`src/rtl/rv_pkg.sv`:
```
`default_nettype none
// ============================================================================
// Module      : rv_pkg
// Description : Shared definitions for the writeback / load path: load funct3
//               encodings and the writeback state encoding.
// Revision    : 1.0 - initial release
// ============================================================================
package rv_pkg;

   // Load funct3 encodings
   localparam logic [2:0] LB  = 3'b000;
   localparam logic [2:0] LH  = 3'b001;
   localparam logic [2:0] LW  = 3'b010;
   localparam logic [2:0] LBU = 3'b100;
   localparam logic [2:0] LHU = 3'b101;

   // Writeback state encoding
   typedef enum logic [1:0] {
      IDLE     = 2'd0,
      WAIT_MEM = 2'd1,
      WRITE_LD = 2'd2
   } wb_state_t;

endpackage
`default_nettype wire

```
`src/rtl/rv_writeback_if.sv`:
```
`default_nettype none
// ============================================================================
// Module      : rv_writeback_if
// Description : Bundle of the ALU result, load issue, memory return, hazard
//               query and register-file write signals around the writeback
//               stage. master = surrounding pipeline, slave = writeback stage.
// Revision    : 1.0 - initial release
// ============================================================================
interface rv_writeback_if;

   logic        alu_valid;
   logic [4:0]  alu_rda;
   logic [31:0] alu_rd;
   logic        ld_req;
   logic [4:0]  ld_rda;
   logic [2:0]  ld_funct3;
   logic [1:0]  ld_addr_lo;
   logic        mem_rvalid;
   logic [31:0] mem_rdata;
   logic [4:0]  rs1a;
   logic [4:0]  rs2a;
   logic        stall;
   logic        ld_busy;
   logic [4:0]  rda;
   logic [31:0] rd;
   logic        rdw;
   logic        err;

   modport master (
      output alu_valid, alu_rda, alu_rd,
      output ld_req, ld_rda, ld_funct3, ld_addr_lo,
      output mem_rvalid, mem_rdata,
      output rs1a, rs2a,
      input  stall, ld_busy, rda, rd, rdw, err
   );

   modport slave (
      input  alu_valid, alu_rda, alu_rd,
      input  ld_req, ld_rda, ld_funct3, ld_addr_lo,
      input  mem_rvalid, mem_rdata,
      input  rs1a, rs2a,
      output stall, ld_busy, rda, rd, rdw, err
   );

endinterface
`default_nettype wire

```
`src/rtl/rv_load_align.sv`:
```
`default_nettype none
// ============================================================================
// Module      : rv_load_align
// Description : Combinational load data aligner. Selects the addressed byte or
//               halfword from a word-aligned memory word and sign/zero-extends
//               it according to funct3. Unknown funct3 yields 0 and a flag.
// Revision    : 1.0 - initial release
// ============================================================================
module rv_load_align
   import rv_pkg::*;
(
   input  logic [2:0]  funct3,
   input  logic [1:0]  addr_lo,
   input  logic [31:0] mem_rdata,
   output logic [31:0] value,
   output logic        bad_funct3
);

   logic [7:0]  byte_sel;
   logic [15:0] half_sel;

   // Pick the addressed byte and halfword lanes out of the memory word
   always_comb begin
      byte_sel = mem_rdata[7:0];
      case (addr_lo)
         2'd0: byte_sel = mem_rdata[7:0];
         2'd1: byte_sel = mem_rdata[15:8];
         2'd2: byte_sel = mem_rdata[23:16];
         2'd3: byte_sel = mem_rdata[31:24];
         default: byte_sel = mem_rdata[7:0];
      endcase
      half_sel = addr_lo[1] ? mem_rdata[31:16] : mem_rdata[15:0];
   end

   // Extend the selected lane; LW ignores addr_lo and passes the word through
   always_comb begin
      value      = 32'd0;
      bad_funct3 = 1'b0;
      case (funct3)
         LB:      value = {{24{byte_sel[7]}}, byte_sel};
         LH:      value = {{16{half_sel[15]}}, half_sel};
         LW:      value = mem_rdata;
         LBU:     value = {24'd0, byte_sel};
         LHU:     value = {16'd0, half_sel};
         default: begin
            value      = 32'd0;
            bad_funct3 = 1'b1;
         end
      endcase
   end

endmodule
`default_nettype wire

```
`src/rtl/rv_writeback.sv`:
```
`default_nettype none
// ============================================================================
// Module      : rv_writeback
// Description : Writeback stage in front of the register file. Merges ALU
//               results with a single outstanding load onto one write port,
//               aligns/extends load data, and raises a load-use stall.
//               ERR_STICKY = "TRUE"  : err holds until reset
//               ERR_STICKY = "FALSE" : err pulses one cycle per error
// Revision    : 1.0 - initial release
// ============================================================================
module rv_writeback
   import rv_pkg::*;
#(
   parameter ERR_STICKY = "TRUE"
)
(
   input  logic          clk,
   input  logic          rst_n,
   rv_writeback_if.slave bus
);

   wb_state_t   state_q, state_d;
   logic [4:0]  ld_rda_q, ld_rda_d;
   logic [2:0]  ld_funct3_q, ld_funct3_d;
   logic [1:0]  ld_addr_lo_q, ld_addr_lo_d;
   logic [31:0] buf_q, buf_d;
   logic [4:0]  rda_q, rda_d;
   logic [31:0] rd_q, rd_d;
   logic        rdw_q, rdw_d;
   logic        err_q, err_d;

   logic        wr_en;
   logic [4:0]  wr_rda;
   logic [31:0] wr_data;
   logic        err_evt;
   logic [31:0] ld_value;
   logic        ld_bad;

   // Extraction always uses the latched load attributes, since the request
   // inputs belong to whatever decode is issuing now, not the returning load.
   rv_load_align u_load_align (
      .funct3     (ld_funct3_q),
      .addr_lo    (ld_addr_lo_q),
      .mem_rdata  (bus.mem_rdata),
      .value      (ld_value),
      .bad_funct3 (ld_bad)
   );

   // Next-state, write-port arbitration and error event detection
   always_comb begin
      state_d      = state_q;
      ld_rda_d     = ld_rda_q;
      ld_funct3_d  = ld_funct3_q;
      ld_addr_lo_d = ld_addr_lo_q;
      buf_d        = buf_q;
      wr_en        = 1'b0;
      wr_rda       = rda_q;
      wr_data      = rd_q;
      err_evt      = 1'b0;

      case (state_q)
         IDLE: begin
            if (bus.alu_valid) begin
               wr_en   = 1'b1;
               wr_rda  = bus.alu_rda;
               wr_data = bus.alu_rd;
            end
            if (bus.ld_req) begin
               ld_rda_d     = bus.ld_rda;
               ld_funct3_d  = bus.ld_funct3;
               ld_addr_lo_d = bus.ld_addr_lo;
               state_d      = WAIT_MEM;
            end
            // No load outstanding, so returned data has no owner
            if (bus.mem_rvalid) begin
               err_evt = 1'b1;
            end
         end

         WAIT_MEM: begin
            // Only one load may be outstanding; the extra request is dropped
            if (bus.ld_req) begin
               err_evt = 1'b1;
            end
            if (bus.mem_rvalid) begin
               if (ld_bad) begin
                  err_evt = 1'b1;
               end
               if (bus.alu_valid) begin
                  // ALU owns the port this cycle; park the load for next cycle
                  wr_en   = 1'b1;
                  wr_rda  = bus.alu_rda;
                  wr_data = bus.alu_rd;
                  buf_d   = ld_value;
                  state_d = WRITE_LD;
               end else begin
                  wr_en   = 1'b1;
                  wr_rda  = ld_rda_q;
                  wr_data = ld_value;
                  state_d = IDLE;
               end
            end else if (bus.alu_valid) begin
               wr_en   = 1'b1;
               wr_rda  = bus.alu_rda;
               wr_data = bus.alu_rd;
            end
         end

         WRITE_LD: begin
            // Decode is stalled here, so any ALU result is not accepted
            wr_en   = 1'b1;
            wr_rda  = ld_rda_q;
            wr_data = buf_q;
            state_d = IDLE;
            if (bus.mem_rvalid || bus.ld_req) begin
               err_evt = 1'b1;
            end
         end

         default: begin
            state_d = IDLE;
         end
      endcase

      // x0 is hardwired zero: keep the data path moving but never enable it
      rda_d = wr_rda;
      rd_d  = wr_data;
      rdw_d = wr_en && (wr_rda != 5'd0);
   end

   generate
      if (ERR_STICKY == "TRUE") begin : g_err_sticky
         assign err_d = err_q | err_evt;
      end else begin : g_err_pulse
         assign err_d = err_evt;
      end
   endgenerate

   // State, load buffer and registered write-port outputs
   always_ff @(posedge clk or negedge rst_n) begin
      if (!rst_n) begin
         state_q      <= IDLE;
         ld_rda_q     <= 5'd0;
         ld_funct3_q  <= 3'd0;
         ld_addr_lo_q <= 2'd0;
         buf_q        <= 32'd0;
         rda_q        <= 5'd0;
         rd_q         <= 32'd0;
         rdw_q        <= 1'b0;
         err_q        <= 1'b0;
      end else begin
         state_q      <= state_d;
         ld_rda_q     <= ld_rda_d;
         ld_funct3_q  <= ld_funct3_d;
         ld_addr_lo_q <= ld_addr_lo_d;
         buf_q        <= buf_d;
         rda_q        <= rda_d;
         rd_q         <= rd_d;
         rdw_q        <= rdw_d;
         err_q        <= err_d;
      end
   end

   // Load-use hazard: hold decode while a read would see a stale register
   assign bus.stall   = (state_q == WRITE_LD) ||
                        ((state_q == WAIT_MEM) && (ld_rda_q != 5'd0) &&
                         ((bus.rs1a == ld_rda_q) || (bus.rs2a == ld_rda_q)));
   assign bus.ld_busy = (state_q != IDLE);
   assign bus.rda     = rda_q;
   assign bus.rd      = rd_q;
   assign bus.rdw     = rdw_q;
   assign bus.err     = err_q;

endmodule
`default_nettype wire
```
`src/flat_wrapper.sv`:
```
// flat-port wrapper written by rule: the top's interface ports become plain ports
module rv_writeback_flat import rv_pkg::*;
#(
   parameter ERR_STICKY = "    "
)
  (clk, rst_n, bus_alu_valid, bus_alu_rda, bus_alu_rd, bus_ld_req, bus_ld_rda, bus_ld_funct3, bus_ld_addr_lo, bus_mem_rvalid, bus_mem_rdata, bus_rs1a, bus_rs2a, bus_stall, bus_ld_busy, bus_rda, bus_rd, bus_rdw, bus_err);
  rv_writeback_if bus_i ();
  input  logic clk;
  input  logic rst_n;
  input wire logic [$bits(bus_i.alu_valid)-1:0] bus_alu_valid;
  input wire logic [$bits(bus_i.alu_rda)-1:0] bus_alu_rda;
  input wire logic [$bits(bus_i.alu_rd)-1:0] bus_alu_rd;
  input wire logic [$bits(bus_i.ld_req)-1:0] bus_ld_req;
  input wire logic [$bits(bus_i.ld_rda)-1:0] bus_ld_rda;
  input wire logic [$bits(bus_i.ld_funct3)-1:0] bus_ld_funct3;
  input wire logic [$bits(bus_i.ld_addr_lo)-1:0] bus_ld_addr_lo;
  input wire logic [$bits(bus_i.mem_rvalid)-1:0] bus_mem_rvalid;
  input wire logic [$bits(bus_i.mem_rdata)-1:0] bus_mem_rdata;
  input wire logic [$bits(bus_i.rs1a)-1:0] bus_rs1a;
  input wire logic [$bits(bus_i.rs2a)-1:0] bus_rs2a;
  output wire logic [$bits(bus_i.stall)-1:0] bus_stall;
  output wire logic [$bits(bus_i.ld_busy)-1:0] bus_ld_busy;
  output wire logic [$bits(bus_i.rda)-1:0] bus_rda;
  output wire logic [$bits(bus_i.rd)-1:0] bus_rd;
  output wire logic [$bits(bus_i.rdw)-1:0] bus_rdw;
  output wire logic [$bits(bus_i.err)-1:0] bus_err;
  assign bus_i.alu_valid = bus_alu_valid;
  assign bus_i.alu_rda = bus_alu_rda;
  assign bus_i.alu_rd = bus_alu_rd;
  assign bus_i.ld_req = bus_ld_req;
  assign bus_i.ld_rda = bus_ld_rda;
  assign bus_i.ld_funct3 = bus_ld_funct3;
  assign bus_i.ld_addr_lo = bus_ld_addr_lo;
  assign bus_i.mem_rvalid = bus_mem_rvalid;
  assign bus_i.mem_rdata = bus_mem_rdata;
  assign bus_i.rs1a = bus_rs1a;
  assign bus_i.rs2a = bus_rs2a;
  assign bus_stall = bus_i.stall;
  assign bus_ld_busy = bus_i.ld_busy;
  assign bus_rda = bus_i.rda;
  assign bus_rd = bus_i.rd;
  assign bus_rdw = bus_i.rdw;
  assign bus_err = bus_i.err;
  rv_writeback #(.ERR_STICKY(ERR_STICKY)) u_core (.clk(clk), .rst_n(rst_n), .bus(bus_i));
endmodule
```
`config.mk`:
```
export PLATFORM = asap7
export DESIGN_NAME = rv_writeback_flat
export DESIGN_NICKNAME = d
export VERILOG_FILES = /design/src/rtl/rv_pkg.sv /design/src/rtl/rv_writeback_if.sv /design/src/rtl/rv_load_align.sv /design/src/rtl/rv_writeback.sv /design/src/flat_wrapper.sv
export SDC_FILE = /design/constraint.sdc
export NUM_CORES = 1
export LEC_CHECK = 0
export BUFFER_PORTS_ARGS = -buffer_cell BUFx2_ASAP7_75t_R
export CAP_MARGIN = 0
export CORE_UTILIZATION = 35
export CORNER = WC
export CTS_CLUSTER_DIAMETER = 15
export DETAILED_ROUTE_END_ITERATION = 10
export PLACE_DENSITY = 0.6
export SYNTH_ARGS = -nofsm -noshare
export SYNTH_HDL_FRONTEND = slang
export SYNTH_HIERARCHICAL = 1
export SYNTH_MINIMUM_KEEP_SIZE = 0
export SYNTH_SLANG_ARGS = --single-unit
```
`constraint.sdc`:
```
# times in ps, capacitances in fF
create_clock -name clk -period 487 [get_ports clk]
set_input_delay 0 -clock clk [delete_from_list [all_inputs] [get_ports clk]]
set_output_delay 0 -clock clk [all_outputs]
set_load 1 [all_outputs]
```
`asap7_excerpts/config.mk`:
```
# Excerpt of asap7/config.mk
# The design's config.mk overrides what is set with ?=.
export DONT_USE_CELLS          = *x1p*_ASAP7* *xp*_ASAP7*
export DONT_USE_CELLS          += SDF* ICG*
export IO_PLACER_H             ?= M4
export IO_PLACER_V             ?= M5
export MIN_ROUTING_LAYER       ?= M2
export MIN_CLK_ROUTING_LAYER   ?= M4
export MAX_ROUTING_LAYER       ?= M7
```
`asap7_excerpts/tech.lef`:
```
# Excerpt of asap7/lef/asap7_tech_1x_201209.lef
LAYER M1
  TYPE ROUTING ;
  DIRECTION VERTICAL ;
  PITCH 0.036 ;
  WIDTH 0.018 ;
END M1
LAYER M2
  TYPE ROUTING ;
  DIRECTION HORIZONTAL ;
  WIDTH 0.018 ;
  PITCH 0.045 0.036 ;
END M2
LAYER M3
  TYPE ROUTING ;
  DIRECTION VERTICAL ;
  PITCH 0.036 ;
  WIDTH 0.018 ;
END M3
LAYER M4
  TYPE ROUTING ;
  DIRECTION HORIZONTAL ;
  PITCH 0.048 ;
  WIDTH 0.024 ;
END M4
LAYER M5
  TYPE ROUTING ;
  DIRECTION VERTICAL ;
  PITCH 0.048 ;
  WIDTH 0.024 ;
END M5
LAYER M6
  TYPE ROUTING ;
  DIRECTION HORIZONTAL ;
  PITCH 0.064 ;
  WIDTH 0.032 ;
END M6
LAYER M7
  TYPE ROUTING ;
  DIRECTION VERTICAL ;
  PITCH 0.064 ;
  WIDTH 0.032 ;
  TYPE ROUTING ;
  DIRECTION VERTICAL ;
END M7
# Excerpt of asap7/lef/asap7sc7p5t_28_R_1x_220121a.lef
SITE asap7sc7p5t
  CLASS CORE ;
  SIZE 0.054 BY 0.270 ;
END asap7sc7p5t
```
`asap7_excerpts/setRC.tcl`:
```
# Excerpt of asap7/setRC.tcl
# Resistance in kohm and capacitance in fF, per um of wire. Final timing uses extracted values instead.
set_layer_rc -layer M2 -resistance 4.62311E-02 -capacitance 1.84542E-01
set_layer_rc -layer M3 -resistance 3.63251E-02 -capacitance 1.53955E-01
set_layer_rc -layer M4 -resistance 2.03083E-02 -capacitance 1.89434E-01
set_layer_rc -layer M5 -resistance 1.93005E-02 -capacitance 1.71593E-01
set_layer_rc -layer M6 -resistance 1.18619E-02 -capacitance 1.76146E-01
set_layer_rc -layer M7 -resistance 1.25311E-02 -capacitance 1.47030E-01
set_wire_rc -signal -resistance 3.23151E-02 -capacitance 1.73323E-01
set_wire_rc -clock -resistance 5.13971E-02 -capacitance 1.44549E-01
```
`asap7_excerpts/cells.lib`:
```
/* An excerpt, not the whole library; the values are those that the flow read. It holds, for a
   selection of cell families, the type with the most instances after synthesis of the first run. It
   also covers part of the worst setup path after layout of the first run. Some of that path's arcs
   have their delay table, with only the index points near the path's slews and loads. Of an arc's
   conditions, only those that set its delay on the path are kept. Further tables are examples, with
   their first few index points only. Units and nominal conditions, the same in each file, are given
   once. Other cells, attributes and tables are omitted. */
/* asap7/lib/NLDM/asap7sc7p5t_AO_RVT_SS_nldm_211120.lib.gz */
library (asap7sc7p5t_AO_RVT_SS_nldm_211120) {
  delay_model : table_lookup;
  capacitive_load_unit (1,ff);
  leakage_power_unit : "1pW";
  time_unit : "1ps";
  voltage_unit : "1V";
  input_threshold_pct_fall : 50;
  input_threshold_pct_rise : 50;
  nom_temperature : 100;
  nom_voltage : 0.63;
  output_threshold_pct_fall : 50;
  output_threshold_pct_rise : 50;
  slew_lower_threshold_pct_fall : 10;
  slew_lower_threshold_pct_rise : 10;
  slew_upper_threshold_pct_fall : 90;
  slew_upper_threshold_pct_rise : 90;
  operating_conditions (PVT_0P63V_100C) {
    process : 1;
    temperature : 100;
    voltage : 0.63;
  }
  power_lut_template (power_template_7x7_x1) {
    variable_1 : input_transition_time;
    variable_2 : total_output_net_capacitance;
  }
  cell (AO21x1_ASAP7_75t_R) {
    area : 0.08748;
    leakage_power () {
      value : 1595.57;
    }
    pin (Y) {
      direction : output;
      function : "(A1 * A2) + (B)";
      max_capacitance : 46.08;
      internal_power () {
        related_pin : "B";
        when : "(!A1 * !A2)";
        rise_power (power_template_7x7_x1) {
          index_1 ("5, 10, 20");
          index_2 ("0.72, 1.44");
          values ( \
            "0.0825674, 0.085276", \
            "0.0801757, 0.0829891", \
            "0.0757783, 0.0782676" \
          );
        }
      }
    }
    pin (A1) {
      direction : input;
      capacitance : 0.514506;
      rise_capacitance : 0.514506;
      fall_capacitance : 0.50706;
    }
    pin (A2) {
      direction : input;
      capacitance : 0.528252;
      rise_capacitance : 0.528014;
      fall_capacitance : 0.528252;
    }
    pin (B) {
      direction : input;
      capacitance : 0.529141;
      rise_capacitance : 0.525341;
      fall_capacitance : 0.529141;
    }
  }
}
/* asap7/lib/NLDM/asap7sc7p5t_INVBUF_RVT_SS_nldm_220122.lib.gz */
library (asap7sc7p5t_INVBUF_RVT_SS_nldm_211120) {
  lu_table_template (delay_template_7x7_x1) {
    variable_1 : input_net_transition;
    variable_2 : total_output_net_capacitance;
  }
  cell (BUFx6f_ASAP7_75t_R) {
    area : 0.1458;
    pin (Y) {
      direction : output;
      function : "A";
      max_capacitance : 184.32;
      timing () {
        related_pin : "A";
        timing_sense : positive_unate;
        timing_type : combinational;
        cell_rise (delay_template_7x7_x1) {
          index_1 ("40, 80, 160");
          index_2 ("5.76, 11.52, 23.04");
          values ( \
            "36.4116, 43.1712, 55.8653", \
            "45.89, 52.7456, 65.4894", \
            "59.2984, 66.3618, 79.146" \
          );
        }
      }
    }
    pin (A) {
      direction : input;
      capacitance : 1.11924;
      rise_capacitance : 1.11924;
      fall_capacitance : 1.11802;
    }
  }
  cell (INVx1_ASAP7_75t_R) {
    area : 0.04374;
    leakage_power () {
      value : 707.158;
    }
    pin (Y) {
      direction : output;
      function : "!A";
      max_capacitance : 46.08;
    }
    pin (A) {
      direction : input;
      capacitance : 0.578766;
      rise_capacitance : 0.578766;
      fall_capacitance : 0.578112;
    }
  }
  cell (INVx2_ASAP7_75t_R) {
    area : 0.05832;
    pin (Y) {
      direction : output;
      function : "!A";
      max_capacitance : 92.16;
      timing () {
        related_pin : "A";
        timing_sense : negative_unate;
        timing_type : combinational;
        cell_rise (delay_template_7x7_x1) {
          index_1 ("40, 80, 160");
          index_2 ("1.44, 2.88, 5.76");
          values ( \
            "19.1038, 26.0429, 36.1645", \
            "25.2373, 34.8508, 49.1032", \
            "33.0349, 46.119, 65.9546" \
          );
        }
      }
    }
    pin (A) {
      direction : input;
      capacitance : 1.10936;
      rise_capacitance : 1.10936;
      fall_capacitance : 1.10765;
    }
  }
}
/* asap7/lib/NLDM/asap7sc7p5t_OA_RVT_SS_nldm_211120.lib.gz */
library (asap7sc7p5t_OA_RVT_SS_nldm_211120) {
  lu_table_template (delay_template_7x7_x1) {
    variable_1 : input_net_transition;
    variable_2 : total_output_net_capacitance;
  }
  cell (OA21x2_ASAP7_75t_R) {
    area : 0.10206;
    leakage_power () {
      value : 2495.68;
    }
    pin (Y) {
      direction : output;
      function : "(A1 * B) + (A2 * B)";
      max_capacitance : 92.16;
    }
    pin (A1) {
      direction : input;
      capacitance : 0.513005;
      rise_capacitance : 0.508331;
      fall_capacitance : 0.513005;
    }
    pin (A2) {
      direction : input;
      capacitance : 0.542924;
      rise_capacitance : 0.542924;
      fall_capacitance : 0.542145;
    }
    pin (B) {
      direction : input;
      capacitance : 0.531608;
      rise_capacitance : 0.531608;
      fall_capacitance : 0.525547;
    }
  }
  cell (OA22x2_ASAP7_75t_R) {
    area : 0.1458;
    pin (Y) {
      direction : output;
      function : "(A1 * B1) + (A1 * B2) + (A2 * B1) + (A2 * B2)";
      max_capacitance : 92.16;
      timing () {
        related_pin : "B2";
        timing_sense : positive_unate;
        timing_type : combinational;
        when : "(A1 * !A2 * !B1)";
        cell_rise (delay_template_7x7_x1) {
          index_1 ("5, 10, 20");
          index_2 ("1.44, 2.88, 5.76");
          values ( \
            "31.4648, 37.2901, 47.4062", \
            "32.8616, 38.6748, 48.8001", \
            "35.4772, 41.279, 51.4133" \
          );
        }
      }
    }
    pin (A1) {
      direction : input;
      capacitance : 0.505509;
      rise_capacitance : 0.501384;
      fall_capacitance : 0.505509;
    }
    pin (A2) {
      direction : input;
      capacitance : 0.543659;
      rise_capacitance : 0.543593;
      fall_capacitance : 0.543659;
    }
    pin (B1) {
      direction : input;
      capacitance : 0.46075;
      rise_capacitance : 0.46075;
      fall_capacitance : 0.460359;
    }
    pin (B2) {
      direction : input;
      capacitance : 0.51334;
      rise_capacitance : 0.51334;
      fall_capacitance : 0.508141;
    }
  }
}
/* asap7/lib/NLDM/asap7sc7p5t_SEQ_RVT_SS_nldm_220123.lib */
library (asap7sc7p5t_SEQ_RVT_SS_nldm_220123) {
  lu_table_template (delay_template_7x7) {
    variable_1 : input_net_transition;
    variable_2 : total_output_net_capacitance;
  }
  power_lut_template (passive_power_template_7x1) {
    variable_1 : input_transition_time;
  }
  cell (DFFASRHQNx1_ASAP7_75t_R) {
    area : 0.37908;
    leakage_power () {
      value : 4004.39;
    }
    pin (QN) {
      direction : output;
      function : "IQN";
      max_capacitance : 46.08;
      timing () {
        related_pin : "CLK";
        timing_sense : non_unate;
        timing_type : rising_edge;
        cell_fall (delay_template_7x7) {
          index_1 ("20, 40");
          index_2 ("1.44, 2.88, 5.76");
          values ( \
            "95.2297, 109.433, 129.978", \
            "102.134, 116.347, 136.878" \
          );
        }
      }
    }
    pin (CLK) {
      direction : input;
      capacitance : 0.433982;
      rise_capacitance : 0.433982;
      fall_capacitance : 0.433396;
      internal_power () {
        when : "(!D * !RESETN * !SETN * !QN)";
        rise_power (passive_power_template_7x1) {
          index_1 ("5, 10, 20");
          values ( \
            "0.212268, 0.210696, 0.208206" \
          );
        }
      }
    }
    pin (D) {
      direction : input;
      capacitance : 0.527811;
      rise_capacitance : 0.527811;
      fall_capacitance : 0.521693;
    }
    pin (RESETN) {
      direction : input;
      capacitance : 0.704025;
      rise_capacitance : 0.704025;
      fall_capacitance : 0.701066;
    }
    pin (SETN) {
      direction : input;
      capacitance : 1.02641;
      rise_capacitance : 1.02641;
      fall_capacitance : 1.0259;
    }
    ff (IQN,IQNN) {
      clear : "!SETN";
      clocked_on : "CLK";
      next_state : "!D";
      preset : "!RESETN";
    }
  }
}
/* asap7/lib/NLDM/asap7sc7p5t_SIMPLE_RVT_SS_nldm_211120.lib.gz */
library (asap7sc7p5t_SIMPLE_RVT_SS_nldm_211120) {
  lu_table_template (delay_template_7x7_x1) {
    variable_1 : input_net_transition;
    variable_2 : total_output_net_capacitance;
  }
  cell (AND4x2_ASAP7_75t_R) {
    area : 0.11664;
    pin (Y) {
      direction : output;
      function : "(A * B * C * D)";
      max_capacitance : 92.16;
      timing () {
        related_pin : "C";
        timing_sense : positive_unate;
        timing_type : combinational;
        cell_rise (delay_template_7x7_x1) {
          index_1 ("10, 20, 40");
          index_2 ("1.44, 2.88, 5.76");
          values ( \
            "52.7372, 60.1475, 72.2193", \
            "54.8597, 62.2487, 74.3308", \
            "58.8038, 66.2032, 78.2131" \
          );
        }
      }
    }
    pin (A) {
      direction : input;
      capacitance : 0.551918;
      rise_capacitance : 0.551509;
      fall_capacitance : 0.551918;
    }
    pin (B) {
      direction : input;
      capacitance : 0.510145;
      rise_capacitance : 0.510145;
      fall_capacitance : 0.500609;
    }
    pin (C) {
      direction : input;
      capacitance : 0.506516;
      rise_capacitance : 0.506516;
      fall_capacitance : 0.496073;
    }
    pin (D) {
      direction : input;
      capacitance : 0.524189;
      rise_capacitance : 0.524189;
      fall_capacitance : 0.512559;
    }
  }
}
```
# The excerpt's cells in the synthesized netlist of the first run
[synth_cell_usage]
columns = ["cell", "n", "total_area_um2"]
rows = [
  ["AO21x1", 95, 8.311],
  ["DFFASRHQNx1", 83, 31.464],
  ["INVx1", 70, 3.062],
  ["OA21x2", 55, 5.613],
  ["OA22x2", 20, 2.916],
  ["BUFx6f", 7, 1.021],
  ["AND4x2", 1, 0.117],
  ["INVx2", 1, 0.058],
  ["other types (27)", 283, 28.927],
  ["total", 615, 81.488],
]

# Cell delays on the worst setup path of the routed design of the first run
# Extracted parasitics: loads include the wires, and delays are computed at the effective capacitance, not at the whole load.
[layout_path_start]
path_type = "reg-to-reg"
launch_clock_arrival_ps = 94.5
[layout_path_arcs]
columns = ["cell", "pins", "edges", "wire_delay_in_ps", "input_slew_ps", "load_cap_fF", "cell_delay_ps", "out_arrival_ps"]
rows = [
  ["DFFASRHQNx1", "CLK->QN", "rise->fall", 0.0, 39.2, 1.65, 103.9, 198.4],
  ["INVx2", "A->Y", "fall->rise", 0.1, 47.2, 4.36, 33.1, 231.6],
  ["AND2x4", "A->Y", "rise->rise", 0.2, 42.6, 1.52, 34.0, 265.8],
  ["AO211x2", "C->Y", "rise->rise", 0.1, 13.8, 1.06, 31.8, 297.7],
  ["AND4x2", "C->Y", "rise->rise", 0.1, 18.0, 4.92, 70.0, 367.7],
  ["BUFx6f", "A->Y", "rise->rise", 0.9, 52.6, 7.66, 40.7, 409.3],
  ["AO221x1", "C->Y", "rise->rise", 2.6, 27.8, 1.19, 36.8, 448.7],
  ["AO221x1", "B1->Y", "rise->rise", 0.1, 27.6, 1.22, 44.6, 493.4],
  ["OA21x2", "A2->Y", "rise->rise", 0.1, 29.0, 0.57, 33.8, 527.3],
  ["OA22x2", "B2->Y", "rise->rise", 0.0, 17.5, 0.56, 31.3, 558.6],
]
[layout_capture]
t_arrival_ps = 558.7
required_time_ps = 552.7
slack_ps = -5.9

==> summary.md, run 1 <==
The unique cell type count in the Yosys netlist was 35. Data arrives at the worst endpoint at 559 ps. The tools report the remaining max-slew budget at the tightest pin as 0.501. Area share of the largest cell type after synthesis: 0.386.

Max-cap violations in this run came to 0. Critical path data required time: 553 ps. The biggest area contributor in the post-synthesis netlist is DFFASRHQNx1_ASAP7_75t_R. Most repeated library cell on the critical path: AO221x1_ASAP7_75t_R. The power per standard cell area is 7560 nW/um^2, and the worst-case vdd ir drop is 2120 uV. The number of buffers between clock root and the deepest sink was 2; the remaining global-route overflow was 0.

For this run, the number of standard cells in the final layout without fillers is 1068. In this run, CTS created clock tree buffers numbering 9. The run gives 135 as the number of primary I/O pins.

For the final-report max-slew violation count, the log shows 0. The HPWL after detailed placement was 1.61 mm. The logs give 615 for the gate count after technology mapping and -5.52 ps for the pre-CTS worst setup slack. Fraction of synthesis flops using an asynchronous set or reset pin: 1.00. The start-to-end type of the worst setup path was reg -> reg. Setup repair after global routing could not meet its margin everywhere. The logs give 7084 for the total via count in the routed design and 55 for the largest net degree at the start of global routing. Detailed-route DRC error count: 0.

The count of buffers from port buffering works out to 134. Synthesis inferred 83 register bits. The utilization after layout was 0.472; the mean post-synth cell area was 0.133 sq um.

The count of nets left with antenna violations once routing finished came out at 0. Clock-pin slew was measured on the worst setup and hold paths at 39 ps. The total die area is 298 sq um.

The area growth from synthesis to layout is 33.3%. Most common cell after layout, fill and taps aside: BUFx2_ASAP7_75t_R. The tree built by TritonCTS fans out to 83 sinks.

The violation count after the first detailed-routing iteration was 228. Final period demand of the worst path: 493 ps. The H-tree was split into 3 levels. For the clock latency on the worst-skew pair, the log shows 95 ps. For this design the static power due to leakage is 1110 nW.

After filler insertion, the fill cell instance count of the layout stands at 1305. The number of warnings reported in the yosys synthesis log is 34, and the die boundary width is 17.3 um. By area the synthesized netlist is led by DFFASRHQNx1_ASAP7_75t_R, AO21x1_ASAP7_75t_R, OA21x2_ASAP7_75t_R. The final reports fail on setup timing. The library cells used most frequently in the layout, excluding fill and tap cells, are BUFx2_ASAP7_75t_R, AO21x1_ASAP7_75t_R, DFFASRHQNx1_ASAP7_75t_R, TIEHIx1_ASAP7_75t_R, INVx1_ASAP7_75t_R.

TritonCTS built the clock tree. The tools report the aggregate routed wire length as 2.22 mm. Timing would allow up to 2.03 GHz.

The total core area came out at 230 sq um. The number of global-route vias before repair is 6638. The run gives 0.386 as the part of the Yosys area used for sequential elements. The root cell of the clock tree was BUFx4_ASAP7_75t_R.

The worst register-to-register path has a depth of 9. The weighted congestion reported at the end of routability-driven placement was 0.562. The largest individual stage delay along the critical path comes from the cell DFFASRHQNx1_ASAP7_75t_R. The largest single stage delay on the critical path is 104 ps. In the final design database the tool counted 1047 nets. The min-delay analysis places its worst path in the category in -> reg. The iteration count of the initial detailed-routing pass is 6, and the final worst clock skew is 6.56 ps. Walking the worst path, the cells encountered are INVx2 -> AND2x4 -> AO211x2 -> AND4x2 -> BUFx6f -> AO221x1 -> AO221x1 -> OA21x2 -> OA22x2. The tools report the category of the worst setup path launch point as a flop.

For this run, the leading register cell type out of synthesis is DFFASRHQNx1_ASAP7_75t_R. The run finished, with violations left. Endpoint kind of the worst setup timing path: a flop. Using the TritonRoute via totals, the vias-per-cell ratio works out to 6.63.

The post-route worst setup slack came out at -5.95 ps. At the pin with the least slew margin, the transition time is 160 ps. 0 antenna diodes ended up in the layout. The number of instances on the worst hold path was 4; the peak fanout along the critical path was 12. The tools report the number of cell rows as 56. Setup violations remaining at the end of the flow were counted as 10. The tools report the number of cells in the design after placement as 932. The run gives 3.42 mm as the first-pass GRT wire length. The die extent in y was 17.3 um; the count of final hold-check violations was 0. The final routed wire length divided by cell count came out at 2.07 um. The fraction of layout instances using a drive strength above 1 works out to 0.515.

The initial cell density of the core was 0.354. Total global routing track utilization: 0.0898. The cell area that synthesis handed to floorplanning was 81.5 sq um. The fraction of the cycle the final worst path needs is 1.01.
## metrics by stage
stage | instance area, sq um | power (mW) | hold slack (ps) | setup TNS [ps]
after detailed placement | 97.4 | 0.685 | 36.5 | -10.3
after floorplan | 85.1 | 0.601 | -28.2 | -39.3
after CTS | 108 | 0.817 | 0.0284 | -5.81
after global routing | 109 | 0.854 | 0.0174 | -248
after global placement | 97.4 | 0.683 | 36.3 | -0.223
final | 109 | 0.821 | 5.23 | -29.2
## worst max-delay path: cells and delay by family (launching register included)
| family | cells | cell delay, ps |
|---|---|---|
| and+or+nand+nor | 2 | 104 |
| DFF | 1 | 104 |
| buffers and inverters | 2 | 74 |
| AOI/OAI and AO/OA | 5 | 178 |
## layout make-up
cell class / count / area, sq um / share of cell area
inverters: 73 / 3.37 / 0.0310
repair buffers: 292 / 22.3 / 0.205
clock buffers: 14 / 1.88 / 0.0173
flip-flops and latches: 83 / 31.5 / 0.290
well taps: 112 / 3.27 / 0.0301
tie cells: 83 / 3.63 / 0.0334
multi-input cells: 411 / 42.7 / 0.394
## per-layer routing
metal | vias to the layer above | wire [um] | track usage
M1 | 2725 | - | -
M2 | 3882 | 886 | 0.211
M3 | 396 | 1070 | 0.178
M4 | 81 | 185 | 0.0250
M5 | 0 | 77 | 0.0259
M6 | 0 | 0 | 0
M7 | - | 0 | 0
## repair_timing
action	CTS	global route
pin swaps	2	11
setup buffers	1	5
hold endpoints to repair	113	3
endpoints found under the setup margin	7	28
hold buffers	113	3
## cell usage after synthesis (all sizes together), types with 19 or more instances
library cell / n
INV: 73
BUF: 47
OA211: 19
NOR2: 43
OR3: 23
OA22: 20
OA21: 55
AO21: 95
AND2: 31
DFFASRHQN: 83
NAND2: 20
## power breakdown
part | internal, mW | switching, mW | total (mW) | leakage (nW)
combinational | 0.246 | 0.192 | 0.439 | 880
sequential | 0.229 | 0.0430 | 0.273 | 193
clock | 0.0569 | 0.0531 | 0.110 | 34.2
## flip-flops by register name, summed over array words and instances (netlist names)
| name | flops |
|---|---|
| u_core/ld_rda_q | 5 |
| u_core/bus.rdw | 1 |
| u_core/bus.rda | 5 |
| u_core/bus.err | 1 |
| u_core/bus.rd | 32 |
| u_core/state_q | 2 |
| u_core/ld_funct3_q | 3 |
| u_core/ld_addr_lo_q | 2 |
| u_core/buf_q | 32 |
## cell families (layout without fill, tap and decap cells)
family / Yosys count / after routing / synth area share
simple gates: 160 / 160 / 0.179
buf+inv: 120 / 379 / 0.0904
other cells: 1 / 83 / 0.000537
flops: 83 / 83 / 0.386
compound gates: 241 / 241 / 0.324
xor+xnor: 10 / 10 / 0.0197
## path summary, 6_finish.rpt
kind                                                          from                                end  slack [ps]
worst max register to register  u_core/ld_addr_lo_q[1]$_DFFE_PN0P_      u_core/bus.rd[11]$_DFFE_PN0P_          -6
worst min register to register       u_core/bus.rd[18]$_DFFE_PN0P_      u_core/bus.rd[18]$_DFFE_PN0P_          88
max in group asynchronous                                    rst_n  u_core/ld_funct3_q[2]$_DFFE_PN0P_         413
worst min-delay path                                bus_alu_rd[13]      u_core/bus.rd[13]$_DFFE_PN0P_           5
min in group asynchronous                                    rst_n       u_core/bus.rd[6]$_DFFE_PN0P_          15
worst max-delay path            u_core/ld_addr_lo_q[1]$_DFFE_PN0P_      u_core/bus.rd[11]$_DFFE_PN0P_          -6
Note: power is estimated with default switching activity, not from simulation.
==> inputs of run 2 (changes only) <==
PLACE_DENSITY = 0.58   (was 0.6)
clock period = 560 ps   (was 487 ps; I/O delays follow)
==> run 2 against run 1 <==
Against the previous run:
- the flow now finishes without violations
- global-route usage rose by 0.054 points
- hold slack got worse by 4.6 ps
- clock skew increased by 0.34 ps
- core utilization fell by 0.97 points
- critical endpoint unchanged
- largest power group unchanged
- highest routed layer unchanged
==> summary.md, run 2 (synthesized netlist as in run 1, its figures left out) <==
The final-report max-slew violation count came out at 0 (unchanged). The instance area at placement was 96.1 sq um (was 97.4 sq um); the number of clock buffers inserted by TritonCTS was 9 (unchanged). The transition time of the tightest slew-check pin is 189 ps (was 160 ps), and the number of antenna diodes is 0 (unchanged). The global routing usage on M2 was 0.219 (was 0.211); the largest net degree at the start of global routing was 58 (was 55). The tools report the highest achievable clock rate as 1.87 GHz (was 2.03 GHz).

The run finished with clean final reports. The total core area is 230 sq um (unchanged). Setup repair after global routing left no endpoint under its margin.

The weighted congestion reported at the end of routability-driven placement was 0.553 (was 0.562); the arrival time at the worst endpoint was 604 ps (was 559 ps). The tools report the remaining global-route overflow as 0 (unchanged). The aggregate routed wire length is 2.23 mm (was 2.22 mm). For the final worst clock skew, the log shows 6.90 ps (was 6.56 ps).

The fraction of layout instances using a drive strength above 1 works out to 0.497 (was 0.515). For the number of cell rows, the log shows 56 (unchanged). The clock transition time at the flip-flop clock pins of the worst setup and hold paths came out at 39 ps (about the same).

The peak fanout along the critical path works out to 14 (was 12). The number of buffers between clock root and the deepest sink was 2 (unchanged); the remaining max-slew budget at the tightest pin was 0.410 (was 0.501). The power per standard cell area is 6550 nW/um^2 (was 7560 nW/um^2). The ratio of routed vias to standard cells was 6.76 (was 6.63). The start-to-end type of the worst setup path is reg -> reg (unchanged). The design area was 106 sq um (was 109 sq um). The total global routing track utilization came out at 0.0904 (was 0.0898). Most common cell after layout, fill and taps aside: BUFx2_ASAP7_75t_R (unchanged).

For the number of primary I/O pins, the log shows 135 (unchanged). HPWL after detailed placement: 1.57 mm (was 1.61 mm). The final routed wire length divided by cell count is 2.13 um (was 2.07 um).

The run gives 0 (unchanged) as the number of antenna-violating nets in the routed design. The iteration count of the initial detailed-routing pass was 4 (was 6); the leakage power of the design was 1060 nW (was 1110 nW). The die boundary width was 17.3 um (unchanged). The initial cell density of the core came out at 0.354 (unchanged). The M3 global-route usage came out at 0.177 (was 0.178).

The tools report the final number of setup-violating endpoints as 0 (was 10). Most used cells in the layout excluding fill and tap cells: BUFx2_ASAP7_75t_R, AO21x1_ASAP7_75t_R, DFFASRHQNx1_ASAP7_75t_R, TIEHIx1_ASAP7_75t_R, INVx1_ASAP7_75t_R (unchanged). The logs give 0 (unchanged) for the detailed-route DRC error count and 0 ps (was -29.2 ps) for the sum of negative setup slack. For the total via count in the routed design, the log shows 7089 (was 7084).

Root cell of the clock tree: BUFx4_ASAP7_75t_R (unchanged). The endpoint kind of the worst setup timing path was a flop (unchanged). The count of final hold-check violations was 0 (unchanged). The final period demand of the worst path works out to 535 ps (was 493 ps). Count of max-cap constraint violations: 0 (unchanged). The run gives 96 ps (was 95 ps) as the clock latency on the worst-skew pair.

The die extent in y was 17.3 um (unchanged). The type of the tightest min-delay check is in -> async (was in -> reg). The violation count after the first detailed-routing iteration was 178 (was 228); the number of global-route vias before repair was 6516 (was 6638). For the number of nets in the final layout, the log shows 1026 (was 1047).

The run gives 628 ps (was 553 ps) as the critical path data required time. The worst-case vdd ir drop is 1570 uV (was 2120 uV), and the final-layout fill cell count is 1281 (was 1305). Clock sink count: 83 (unchanged).

The layer carrying the most global-route usage is M2 (unchanged). H-tree depth: 3 (unchanged). Fraction of the cycle the final worst path needs: 0.956 (was 1.01). The routing usage on M4 was 0.0215 (was 0.0250); the layout overhead on the synthesized area was 30.6% (was 33.3%). The category of the worst setup path launch point was a flop (unchanged). Total die area: 298 sq um (unchanged).

The count of buffers from port buffering is 134 (unchanged). TritonCTS built the clock tree. First-pass GRT wire length: 3.43 mm (was 3.42 mm).
## run 2: where the power goes
part | total (mW) | switching, mW | internal [mW]
logic | 0.364 | 0.163 | 0.200
clock network | 0.0968 | 0.0470 | 0.0497
registers | 0.237 | 0.0375 | 0.199
## run 2: per-layer routing
layer  routed length, um  up-vias  share of wire
M4                   167       77          0.075
M6                     0        0              0
M5                    67        0          0.030
M2                   920     3947           0.41
M7                     0        -              0
M3                  1070      381           0.48
M1                     -     2684              -
## run 2: final timing paths
kind                                               startpoint  cells after the start  slack (ps)                             to
max in group asynchronous                               rst_n                      4         505   u_core/buf_q[15]$_DFFE_PN0P_
setup reg to reg           u_core/ld_addr_lo_q[1]$_DFFE_PN0P_                      9          25  u_core/bus.rd[11]$_DFFE_PN0P_
min in group clk                            bus_mem_rdata[10]                      4           5   u_core/buf_q[10]$_DFFE_PN0P_
hold / removal                                          rst_n                      4         0.6   u_core/bus.rd[6]$_DFFE_PN0P_
setup / recovery           u_core/ld_addr_lo_q[1]$_DFFE_PN0P_                      9          25  u_core/bus.rd[11]$_DFFE_PN0P_
hold reg to reg                 u_core/bus.rd[18]$_DFFE_PN0P_                      1          89  u_core/bus.rd[18]$_DFFE_PN0P_
## run 2: repair_timing
action,4_1_cts,5_1_grt
setup buffers,0,0
endpoints found under the hold margin,116,1
endpoints found under the setup margin,0,0
hold buffers,113,1
## run 2: critical path, cell delays in order (launching register included)
cell	delay (ps)
DFFASRHQNx1_ASAP7_75t_R	105
INVx1_ASAP7_75t_R	44
AND2x2_ASAP7_75t_R	44
AO211x2_ASAP7_75t_R	34
AND4x2_ASAP7_75t_R	82
BUFx6f_ASAP7_75t_R	48
AO221x1_ASAP7_75t_R	39
AO221x1_ASAP7_75t_R	46
OA21x2_ASAP7_75t_R	34
OA22x2_ASAP7_75t_R	32
## run 2: layout make-up
cell class              instances  area, sq um  share of cell area
clock buffers                  15         1.92              0.0181
multi-input cells             411         42.6               0.401
well taps                     112         3.27              0.0307
repair buffers                271         20.2               0.190
inverters                      73         3.28              0.0308
flip-flops and latches         83         31.5               0.296
tie cells                      83         3.63              0.0341
## run 2: through the flow
step	utilization	setup slack [ps]	std cells	power (mW)	hold WS, ps
6_report	0.462	24.5	1048	0.697	0.584
5_1_grt	0.462	6.63	1048	0.725	0.399
4_1_cts	0.462	27.9	1047	0.699	1.25
3_5_place_dp	0.417	29.7	919	0.587	36.6
3_3_place_gp	0.417	37.7	919	0.586	36.2
2_1_floorplan	-	41.8	697	0.523	-28.2
==> inputs of run 3 (changes only) <==
SYNTH_HIERARCHICAL = not set   (was 1)
SYNTH_MINIMUM_KEEP_SIZE = not set   (was 0)
==> run 3 against run 2 <==
Against the previous run:
- sequential share of layout area grew 2.1 points
- synthesized cell count is 10% lower
- fmax up 5.2%
- non-clock buffer count fell by 20
- routed wire length is 6.2% lower
- synthesized area decreased by 6.4%
- clock-buffer cell count fell by 4
- combinational power decreased by 11%
- critical path depth fell by 3
- hold slack gained 4.4 ps
- worst setup slack better by 27 ps
- first-iteration DRC count rose by 38%
==> summary.md, run 3 <==
Final number of setup-violating endpoints: 0 (unchanged). The pre-CTS worst setup slack is 70.8 ps (was 29.7 ps), and the final period demand of the worst path is 509 ps (was 535 ps). The fraction of layout instances using a drive strength above 1 works out to 0.475 (was 0.497).

The wire length on M4 is 191 um (was 167 um). The run gives 0 (unchanged) as the detailed-route DRC error count. The most instantiated flip-flop cell in the synthesis netlist was DFFASRHQNx1_ASAP7_75t_R (unchanged). Setup repair after global routing left no endpoint under its margin. The worst hold path begins at bus_mem_rdata[20].

The layout overhead on the synthesized area is 30.1% (was 30.6%), and the arrival time at the worst endpoint is 599 ps (was 604 ps). First element of the critical path: u_core.state_q[0]$_DFFE_PN0P_ (was u_core/ld_addr_lo_q[1]$_DFFE_PN0P_). For the number of nets in the final layout, the log shows 943 (was 1026).

Part of the Yosys area used for sequential elements: 0.412 (was 0.386). For the gate count after technology mapping, the log shows 553 (was 615). The total die area is 281 sq um (was 298 sq um). The total core area is 214 sq um (was 230 sq um). Type of the tightest min-delay check: in -> reg (was in -> async).

For the iteration count of the initial detailed-routing pass, the log shows 4 (unchanged). The fraction of the cycle the final worst path needs came out at 0.909 (was 0.956). The tools report the worst reg2reg path startpoint as u_core.state_q[0]$_DFFE_PN0P_ (was u_core/ld_addr_lo_q[1]$_DFFE_PN0P_). The final routed wire length divided by cell count came out at 2.18 um (was 2.13 um). The weighted congestion reported at the end of routability-driven placement came out at 0.563 (was 0.553).

The endpoint kind of the worst setup timing path was a flop (unchanged). The unique cell type count in the Yosys netlist is 28 (was 35). The tools report the highest achievable clock rate as 1.97 GHz (was 1.87 GHz).

The mean post-synth cell area works out to 0.138 sq um (was 0.133 sq um). The total global routing track utilization was 0.0896 (was 0.0904); the power per standard cell area was 6660 nW/um^2 (was 6550 nW/um^2). The tools report the clock sink count as 83 (unchanged). Peak fanout along the critical path: 20 (was 14). The flow ran to the end, and the final reports show no timing, DRC or antenna violations.

The logs give 0 (unchanged) for the number of antenna-violating nets in the routed design and 66 (was 58) for the largest net degree at the start of global routing. Total length of routed M3 wires: 1.00 mm (was 1.07 mm). The category of the worst setup path launch point was a flop (unchanged).

The netlist area before placement came out at 76.3 sq um (was 81.5 sq um). Ranking of synthesized cells by instance count: DFFASRHQNx1_ASAP7_75t_R, AO21x1_ASAP7_75t_R, OA21x2_ASAP7_75t_R, INVx1_ASAP7_75t_R, NAND2x1_ASAP7_75t_R (was AO21x1_ASAP7_75t_R, DFFASRHQNx1_ASAP7_75t_R, INVx1_ASAP7_75t_R, OA21x2_ASAP7_75t_R, NOR2x1_ASAP7_75t_R). The die extent in y is 16.8 um (was 17.3 um). The remaining global-route overflow was 0 (unchanged). The run gives 650 ps (was 628 ps) as the critical path data required time. For the number of antenna diodes, the log shows 0 (unchanged).

The number of global-route vias before repair was 6268 (was 6516); the H-tree depth was 3 (unchanged). The first-pass GRT wire length is 3.21 mm (was 3.43 mm). Leakage power of the design: 911 nW (was 1060 nW). TritonCTS built the clock tree.

The post-route worst setup slack came out at 51.1 ps (was 24.5 ps). Dominant cell type by area after synthesis: DFFASRHQNx1_ASAP7_75t_R (unchanged). The start-to-end type of the worst setup path is reg -> reg (unchanged). The sum of negative setup slack was 0 ps (unchanged). The total via count in the routed design came out at 6672 (was 7089). The logs give 0.356 (was 0.354) for the initial cell density of the core and 95 (was 113) for the number of buffers inserted by hold repair at cts.

The aggregate routed wire length came out at 2.09 mm (was 2.23 mm). The root cell of the clock tree was BUFx4_ASAP7_75t_R (unchanged). Most used cells in the layout excluding fill and tap cells: BUFx2_ASAP7_75t_R, DFFASRHQNx1_ASAP7_75t_R, TIEHIx1_ASAP7_75t_R, AO21x1_ASAP7_75t_R, OA21x2_ASAP7_75t_R (was BUFx2_ASAP7_75t_R, AO21x1_ASAP7_75t_R, DFFASRHQNx1_ASAP7_75t_R, TIEHIx1_ASAP7_75t_R, INVx1_ASAP7_75t_R). The remaining max-slew budget at the tightest pin is 0.291 (was 0.410), and the HPWL after detailed placement is 1.51 mm (was 1.57 mm).

The die boundary width was 16.8 um (was 17.3 um). The logs give 135 (unchanged) for the number of primary I/O pins and 805 um (was 920 um) for the post-route M2 wirelength. The most frequently used cell type in the post-synthesis netlist is DFFASRHQNx1_ASAP7_75t_R (was AO21x1_ASAP7_75t_R).

For the count of max-cap constraint violations, the log shows 0 (unchanged). The ratio of routed vias to standard cells is 6.95 (was 6.76). The clock transition time at the flip-flop clock pins of the worst setup and hold paths works out to 39 ps (about the same). The fraction of synthesis flops using an asynchronous set or reset pin was 1.00 (unchanged); the number of warnings reported in the yosys synthesis log was 1 (was 34). The count of final hold-check violations is 0 (unchanged). Top cells by area in the synthesized netlist: DFFASRHQNx1_ASAP7_75t_R, OA21x2_ASAP7_75t_R, AO21x1_ASAP7_75t_R (was DFFASRHQNx1_ASAP7_75t_R, AO21x1_ASAP7_75t_R, OA21x2_ASAP7_75t_R). The final-report max-slew violation count was 0 (unchanged); the number of buffers between clock root and the deepest sink was 2 (unchanged). Number of cell rows: 54 (was 56).

For the post-CTS setup buffer count, the log shows 0 (unchanged). For the worst-case vdd ir drop, the log shows 1820 uV (was 1570 uV). The most common cell after layout, fill and taps aside was BUFx2_ASAP7_75t_R (unchanged).

The run gives 9 (unchanged) as the number of clock buffers inserted by TritonCTS. The violation count after the first detailed-routing iteration came out at 246 (was 178). The transition time of the tightest slew-check pin works out to 227 ps (was 189 ps).

The area share of the largest cell type after synthesis came out at 0.412 (was 0.386). The uppermost layer routed is M5 (unchanged). The count of buffers from port buffering is 134 (unchanged), and the post-synthesis register bit count is 83 (unchanged).

The clock latency on the worst-skew pair was 95 ps (was 96 ps). Final worst clock skew: 6.60 ps (was 6.90 ps).
-- run 3: changes by cell type in the layout (fill, tap and decap cells not counted), moves of 14 or more --
cell,delta
NOR2x1_ASAP7_75t_R,-30
NAND2x1_ASAP7_75t_R,+27
AO221x1_ASAP7_75t_R,+22
OA22x2_ASAP7_75t_R,-20
AO21x1_ASAP7_75t_R,-19
INVx1_ASAP7_75t_R,-17
OR3x2_ASAP7_75t_R,-17
AOI21x1_ASAP7_75t_R,+16
OA21x2_ASAP7_75t_R,+14
-- run 3: worst paths after layout --
kind	endpoint	slack, ps	cells after the start
max	u_core.ld_addr_lo_q[0]$_DFFE_PN0P_	51	6
min	u_core.buf_q[20]$_DFFE_PN0P_	5	4
max reg2reg	u_core.ld_addr_lo_q[0]$_DFFE_PN0P_	51	6
min reg2reg	u_core.buf_q[7]$_DFFE_PN0P_	105	2
max in group asynchronous	u_core.state_q[0]$_DFFE_PN0P_	486	5
min in group asynchronous	u_core.bus.rd[2]$_DFFE_PN0P_	6	5
-- run 3: cells by family (layout without fill, tap and decap cells) --
logic type	after synthesis	after routing	share of synthesized area
compound gates	250	250	0.357
simple gates	108	108	0.126
buf+inv	100	317	0.0810
flops	83	83	0.412
xor+xnor	11	11	0.0231
other cells	1	83	0.000573
-- run 3: area by class of cell --
type | count | area [sq um]
clock buffer | 11 | 1.33
clock inverter | 3 | 0.262
fill | 1173 | 115
inverter | 52 | 2.27
multi-input combinational | 369 | 38.6
sequential | 83 | 31.5
tap | 108 | 3.15
tie | 83 | 3.63
timing repair buffer | 251 | 18.5
-- run 3: stage by stage --
step	util	cell area [sq um]	hold slack, ps	power (mW)	cells
floorplan	-	79.9	-28.2	0.506	635
global placement	0.421	90.2	36.4	0.560	846
detailed placement	0.421	90.2	36.4	0.563	846
CTS	0.462	98.9	1.00	0.661	955
global route	0.463	99.2	0.210	0.686	960
finish	0.463	99.2	5.02	0.661	960
-- run 3: worst max-delay path, cell delays in order (launching register included) --
cell	delay [ps]
DFFASRHQNx1_ASAP7_75t_R	134
BUFx2_ASAP7_75t_R	114
AND3x1_ASAP7_75t_R	65
BUFx2_ASAP7_75t_R	79
NOR2x1_ASAP7_75t_R	37
AO21x1_ASAP7_75t_R	40
BUFx2_ASAP7_75t_R	29
-- run 3: metal layers --
metal  vias to the layer above  GRT usage
M2                        3652      0.214
M5                           0     0.0317
M3                         466      0.174
M6                           0          0
M4                         105     0.0188
M1                        2449          -
M7                           -          0
-- run 3: power by group --
group | switching, mW | internal, mW | total (mW) | leakage (nW)
clock | 0.0472 | 0.0366 | 0.0838 | 27.6
combinational | 0.146 | 0.179 | 0.325 | 679
sequential | 0.0447 | 0.207 | 0.252 | 204
total | 0.238 | 0.422 | 0.661 | 911
